==> src/rtl/approx_mul_error_monitor_if.sv <==
// rtl/approx_mul_error_monitor_if.sv - sample handshake bundle between the stimulus source and the error monitor
//
// Signals:
//   in_valid  source -> monitor  sample valid
//   in_ready  monitor -> source  sample accepted when in_valid & in_ready
//   in_a      source -> monitor  operand A, also fed to the approximate multiplier
//   in_b      source -> monitor  operand B, also fed to the approximate multiplier
//   approx_p  source -> monitor  approximate product for in_a/in_b, same cycle
interface approx_mul_error_monitor_if #(
  parameter int WIDTH = 8
);
  logic                 in_valid;
  logic                 in_ready;
  logic [WIDTH-1:0]     in_a;
  logic [WIDTH-1:0]     in_b;
  logic [2*WIDTH-1:0]   approx_p;

  modport master (
    output in_valid,
    output in_a,
    output in_b,
    output approx_p,
    input  in_ready
  );

  modport slave (
    input  in_valid,
    input  in_a,
    input  in_b,
    input  approx_p,
    output in_ready
  );
endinterface

==> src/rtl/approx_mul_error_monitor.sv <==
// rtl/approx_mul_error_monitor.sv - batch error-distance characterisation of an approximate multiplier
//
// Ports:
//   clk        clock, rising edge
//   rst_n      asynchronous active-low reset
//   start      single-cycle request to begin a batch (honoured in IDLE/DONE only)
//   smp        sample handshake (slave side): in_valid/in_ready/in_a/in_b/approx_p
//   busy       batch in progress (RUN or DRAIN)
//   done       one-cycle pulse, results final
//   err_count  samples with nonzero error distance
//   sum_ed     sum of error distance over the batch
//   mean_ed    sum_ed >> BATCH_LOG2, truncated
//   max_ed     largest error distance seen
//   max_a      operand A of the first sample reaching max_ed
//   max_b      operand B of the first sample reaching max_ed
module approx_mul_error_monitor #(
  parameter int WIDTH      = 8,
  parameter int BATCH_LOG2 = 8
) (
  input  logic                          clk,
  input  logic                          rst_n,
  input  logic                          start,
  approx_mul_error_monitor_if.slave     smp,
  output logic                          busy,
  output logic                          done,
  output logic [BATCH_LOG2:0]           err_count,
  output logic [2*WIDTH+BATCH_LOG2-1:0] sum_ed,
  output logic [2*WIDTH-1:0]            mean_ed,
  output logic [2*WIDTH-1:0]            max_ed,
  output logic [WIDTH-1:0]              max_a,
  output logic [WIDTH-1:0]              max_b
);

  localparam logic [BATCH_LOG2:0] NSAMP    = {1'b1, {BATCH_LOG2{1'b0}}};
  localparam logic [BATCH_LOG2:0] LAST_IDX = NSAMP - 1'b1;

  typedef enum logic [1:0] {
    IDLE  = 2'd0,
    RUN   = 2'd1,
    DRAIN = 2'd2,
    DONE  = 2'd3
  } state_t;

  state_t              state;
  logic [BATCH_LOG2:0] accepted;

  logic                 s1_valid;
  logic [WIDTH-1:0]     s1_a;
  logic [WIDTH-1:0]     s1_b;
  logic [2*WIDTH-1:0]   s1_p;

  logic                 s2_valid;
  logic [WIDTH-1:0]     s2_a;
  logic [WIDTH-1:0]     s2_b;
  logic [2*WIDTH-1:0]   s2_ed;

  logic                 accept;
  logic                 start_ok;
  logic [2*WIDTH-1:0]   exact;
  logic [2*WIDTH-1:0]   ed;

  // in_ready comes only from registered state, so the source never sees a
  // combinational path from its own in_valid.
  assign smp.in_ready = (state == RUN) && (accepted < NSAMP);
  assign accept       = smp.in_valid && smp.in_ready;
  assign start_ok     = start && ((state == IDLE) || (state == DONE));
  assign busy         = (state == RUN) || (state == DRAIN);
  assign mean_ed      = sum_ed[2*WIDTH+BATCH_LOG2-1:BATCH_LOG2];

  assign exact = {{WIDTH{1'b0}}, s1_a} * {{WIDTH{1'b0}}, s1_b};
  assign ed    = (exact >= s1_p) ? (exact - s1_p) : (s1_p - exact);

  // S1 captures the accepted sample, S2 holds its error distance.
  always_ff @(posedge clk or negedge rst_n) begin
    if (!rst_n) begin
      s1_valid <= 1'b0;
      s1_a     <= '0;
      s1_b     <= '0;
      s1_p     <= '0;
      s2_valid <= 1'b0;
      s2_a     <= '0;
      s2_b     <= '0;
      s2_ed    <= '0;
    end else if (start_ok) begin
      s1_valid <= 1'b0;
      s2_valid <= 1'b0;
    end else begin
      s1_valid <= accept;
      if (accept) begin
        s1_a <= smp.in_a;
        s1_b <= smp.in_b;
        s1_p <= smp.approx_p;
      end
      s2_valid <= s1_valid;
      if (s1_valid) begin
        s2_a  <= s1_a;
        s2_b  <= s1_b;
        s2_ed <= ed;
      end
    end
  end

  always_ff @(posedge clk or negedge rst_n) begin
    if (!rst_n) begin
      state     <= IDLE;
      accepted  <= '0;
      done      <= 1'b0;
      err_count <= '0;
      sum_ed    <= '0;
      max_ed    <= '0;
      max_a     <= '0;
      max_b     <= '0;
    end else begin
      done <= 1'b0;
      case (state)
        IDLE, DONE: begin
          if (start) begin
            state     <= RUN;
            accepted  <= '0;
            err_count <= '0;
            sum_ed    <= '0;
            max_ed    <= '0;
            max_a     <= '0;
            max_b     <= '0;
          end
        end
        RUN: begin
          if (accept) begin
            accepted <= accepted + 1'b1;
            if (accepted == LAST_IDX) state <= DRAIN;
          end
        end
        DRAIN: begin
          // No accepts happen here, so once S1 is empty the sample in S2
          // is the last one of the batch.
          if (s2_valid && !s1_valid) begin
            state <= DONE;
            done  <= 1'b1;
          end
        end
        default: state <= IDLE;
      endcase

      if (s2_valid && ((state == RUN) || (state == DRAIN))) begin
        sum_ed    <= sum_ed + {{BATCH_LOG2{1'b0}}, s2_ed};
        err_count <= err_count + {{BATCH_LOG2{1'b0}}, (s2_ed != '0)};
        // Strict compare: on a tie the earlier sample's operands are kept.
        if (s2_ed > max_ed) begin
          max_ed <= s2_ed;
          max_a  <= s2_a;
          max_b  <= s2_b;
        end
      end
    end
  end

endmodule
==> src/flat_wrapper.sv <==
// flat-port wrapper written by rule: the top's interface ports become plain ports
module approx_mul_error_monitor_flat 
#(
  parameter int WIDTH      = 8,
  parameter int BATCH_LOG2 = 8
)
  (clk, rst_n, start, busy, done, err_count, sum_ed, mean_ed, max_ed, max_a, max_b, smp_in_valid, smp_in_a, smp_in_b, smp_approx_p, smp_in_ready);
  approx_mul_error_monitor_if #(.WIDTH(WIDTH)) smp_i ();
  input  logic clk;
  input  logic rst_n;
  input  logic start;
  output logic busy;
  output logic done;
  output logic [BATCH_LOG2:0] err_count;
  output logic [2*WIDTH+BATCH_LOG2-1:0] sum_ed;
  output logic [2*WIDTH-1:0] mean_ed;
  output logic [2*WIDTH-1:0] max_ed;
  output logic [WIDTH-1:0] max_a;
  output logic [WIDTH-1:0] max_b;
  input wire logic [$bits(smp_i.in_valid)-1:0] smp_in_valid;
  input wire logic [$bits(smp_i.in_a)-1:0] smp_in_a;
  input wire logic [$bits(smp_i.in_b)-1:0] smp_in_b;
  input wire logic [$bits(smp_i.approx_p)-1:0] smp_approx_p;
  output wire logic [$bits(smp_i.in_ready)-1:0] smp_in_ready;
  assign smp_i.in_valid = smp_in_valid;
  assign smp_i.in_a = smp_in_a;
  assign smp_i.in_b = smp_in_b;
  assign smp_i.approx_p = smp_approx_p;
  assign smp_in_ready = smp_i.in_ready;
  approx_mul_error_monitor #(.WIDTH(WIDTH), .BATCH_LOG2(BATCH_LOG2)) u_core (.clk(clk), .rst_n(rst_n), .start(start), .smp(smp_i), .busy(busy), .done(done), .err_count(err_count), .sum_ed(sum_ed), .mean_ed(mean_ed), .max_ed(max_ed), .max_a(max_a), .max_b(max_b));
endmodule
==> config.mk <==
export PLATFORM = ihp-sg13g2
export DESIGN_NAME = approx_mul_error_monitor_flat
export DESIGN_NICKNAME = d
export VERILOG_FILES = /design/src/rtl/approx_mul_error_monitor_if.sv /design/src/rtl/approx_mul_error_monitor.sv /design/src/flat_wrapper.sv
export SDC_FILE = /design/constraint.sdc
export NUM_CORES = 1
export LEC_CHECK = 0
export ABC_AREA = 1
export BUFFER_PORTS_ARGS = -buffer_cell sg13g2_buf_2
export CAP_MARGIN = 20
export CORE_MARGIN = 18
export CORE_UTILIZATION = 55
export CTS_CLUSTER_DIAMETER = 200
export DETAILED_ROUTE_END_ITERATION = 8
export GPL_TIMING_DRIVEN = 0
export PLACE_DENSITY = 0.79
export SLEW_MARGIN = 10
export SYNTH_ARGS = -nofsm -noshare
export SYNTH_HDL_FRONTEND = slang
export SYNTH_SLANG_ARGS = --single-unit
==> constraint.sdc <==
create_clock -name clk -period 3.17 [get_ports clk]
set_input_delay 0.1585 -clock clk [delete_from_list [all_inputs] [get_ports clk]]
set_output_delay 0.1585 -clock clk [all_outputs]
set_load 0.005 [all_outputs]
==> results_dict.tcl <==
set metrics [dict create \
    final-hold-violation-count 0 \
    clock_skew_ps 20.84 \
    crit_type "reg -> reg" \
    crit_path_max_fanout 8 \
    synth.top_cells.by_area "dfrbpq_1 37%, nand2_1 10%, o21ai_1 6.8%" \
    drv_fanout 1 \
    grt_max_degree 17 \
    tightest_slew_ps 316.7 \
    grt-ovfl-total 0 \
    ys_seq_area_share_pct 37.28 \
    htree_levels 5 \
    nWellTaps 0 \
    diodes 0 \
    fin_area_um2 23730 \
    crit_top_cell "nand2_2" \
    fin_nets 1867 \
    synth_common_cells "262 x nand2_1, 202 x inv_1, 143 x dfrbpq_1, 141 x o21ai_1, 116 x nor2_1" \
    period_minus_slack_ps 4135 \
    insertion_delay_ps 390 \
    grtUsageTotal_pct 11.72 \
    final-setup-viol-count 15 \
    crit_path_end_kind "flip-flop" \
    worstHoldPathType "in -> reg" \
    finalMaxSlewViolations 0 \
    die_w_um 220.8 \
    numCtsBuffers 49 \
    wirelength_um 46330 \
    worst_slack_ps -965.1 \
    rows 48 \
    start_kind "flip-flop" \
    fin_setup_tns_ps -12380 \
    cpPeakStageDelay_ps 220 \
    dieArea_um2 48770 \
    place_area_um2 20380 \
    cts_root_buffer "buf_8" \
    status "finished, violations left" \
    synth_top_area_share_pct 37.28 \
    vias 11220 \
    start_util_pct 56.18 \
    max-slew-margin-rel_pct 87.37 \
    synth_area_leader_cell "dfrbpq_1" \
    tritoncts "done" \
    grt_pass1_vias 10320 \
    synth_warnings 1 \
    rsz0062_at_grt "yes" \
    pin_count 120 \
    min_period_over_period_pct 130.4 \
    slowest_stage "xnor2_1" \
    violations "max-fanout violations, negative setup slack" \
    core_um2 33440 \
    antenna_found_initial 0 \
    preCtsSetupSlack_ps -1025 \
    crit_family "simple AND/OR/NAND/NOR gates" \
    avgSynthCellArea_um2 13.00 \
    syn-instance-count 1445 \
    route.detailed.drc 0 \
    io_buffers 119 \
    timing.fmax_ghz 0.2418 \
    cp.arrival_ps 4400 \
    synthToLayoutAreaGrowth_pct 26.29 \
    synthDistinctLibCells 37 \
    cts_sinks 143 \
    whs_ps 7.768 \
    clkTransAtPathRegs_ps 30 \
    ant_nets 0 \
    grt_pass1_wl_um 67270 \
    die_h_um 220.8 \
    drive_gt1_share_pct 18.55 \
    required_ps 3430 \
    max-clock-path-buffers 3 \
    post_drt_wl_per_cell_um 25.13 \
    ys_ff_latch 143 \
    syn_area_um2 18790 \
    viasPerCell 6.085 \
    crit_buf_inv 12 \
    hpwl_um 30750 \
    maxCapViolCount 0 \
    drt_iter0_drc 844 \
    synth_fp_nets 1481 \
    firstDrtPassIters 5 \
    gp_congestion 0.4596 \
    ys.flop_type "dfrbpq_1" \
    yosysMostFrequentCell "nand2_1" \
]
[metrics by stage]
step                      utilization (%)  instances
final                               70.96       1844
after global routing                70.96       1844
after CTS                           69.66       1803
after detailed placement            60.95       1635
after global placement              59.41       1564
after floorplan                         -       1445
[layer usage]
layer   global-route usage, %  vias up  routed length (µm)
Metal1                      -     5479                   -
Metal2                  30.18     5071               22840
Metal3                  17.13      654               18480
Metal4                  1.094       16                4930
Metal5                      0        -                  76
[layout make-up]
cell class	instances	area, µm²
flip-flops and latches	143	7016
clock inverters	15	81.65
multi-input cells	1016	9712
clock buffers	49	1504
plain buffers	73	948.9
repair buffers	338	3299
inverters	210	1168
fillers	1501	9712
[worst min-delay path, delay by kind of cell]
family	cells	cell delay [ps]
AOI/OAI and AO/OA	1	50
buffers and inverters	1	50
and+or+nand+nor	1	50
[cells in the final DEF (no fill, tap or decap), types with 12 or more instances in the layout]
cell             n
a22oi_1         14
buf_4           12
buf_2          127
nand2_2         74
a21oi_1         72
nor2b_1         23
o21ai_1        141
nand3_1        100
mux2_1          26
nand2b_1        43
xor2_1          44
nand2_1        240
dlygate4sd3_1   30
buf_1          210
dfrbpq_1       137
buf_8           58
inv_1          215
buf_16          23
a21oi_2         15
xnor2_1         51
nor2_1         110
[flip-flops by register name, indices dropped and copies added (netlist names)]
| register | count |
|---|---|
| u_core.max_a | 8 |
| u_core.s1_a | 8 |
| u_core.max_b | 8 |
| u_core.s2_b | 8 |
| u_core.max_ed | 16 |
| u_core.s1_valid | 1 |
| u_core.s1_b | 8 |
| u_core.s2_ed | 16 |
| u_core.s2_a | 8 |
| u_core.accepted | 9 |
| u_core.s2_valid | 1 |
| u_core.err_count | 9 |
| u_core.state | 2 |
| u_core.s1_p | 16 |
| u_core.sum_ed | 24 |
| u_core.done | 1 |
[repair_timing]
| item | CTS | global route |
|---|---|---|
| gates resized for setup | 70 | 27 |
| pin swaps | 51 | 54 |
| setup buffers | 82 | 41 |
| hold endpoints to repair | 30 | 0 |
| endpoints found under the setup margin | 19 | 20 |
| hold buffers | 30 | 0 |
[cell families (layout without fill, tap and decap cells)]
| group | after synthesis | after routing | synth area share (%) |
|---|---|---|---|
| and+or+nand+nor | 644 | 644 | 28.39 |
| buffers and inverters | 286 | 685 | 11.86 |
| AOI/OAI and AO/OA | 251 | 251 | 12.62 |
| DFF | 143 | 143 | 37.28 |
| xor gates and xnor gates | 95 | 95 | 7.339 |
| muxes | 26 | 26 | 2.511 |
[final timing paths]
path	startpoint	end	slack (ps)	depth (start not counted)
max reg2reg	u_core.s1_a[5]$_DFFE_PN0P_	u_core.s2_ed[13]$_DFFE_PN0P_	-970	39
min	smp_approx_p[1]	u_core.s1_p[1]$_DFFE_PN0P_	8	3
min in group asynchronous	rst_n	u_core.s1_p[1]$_DFFE_PN0P_	340	3
min reg2reg	u_core.s1_valid$_DFF_PN0_	u_core.done$_DFF_PN0_	260	1
max	u_core.s1_a[5]$_DFFE_PN0P_	u_core.s2_ed[13]$_DFFE_PN0P_	-970	39
max in group asynchronous	rst_n	u_core.s2_ed[7]$_DFFE_PN0P_	2080	6
Power is not shown: default switching activity piles up to over one toggle a cycle in this logic, so the estimate is an artifact.
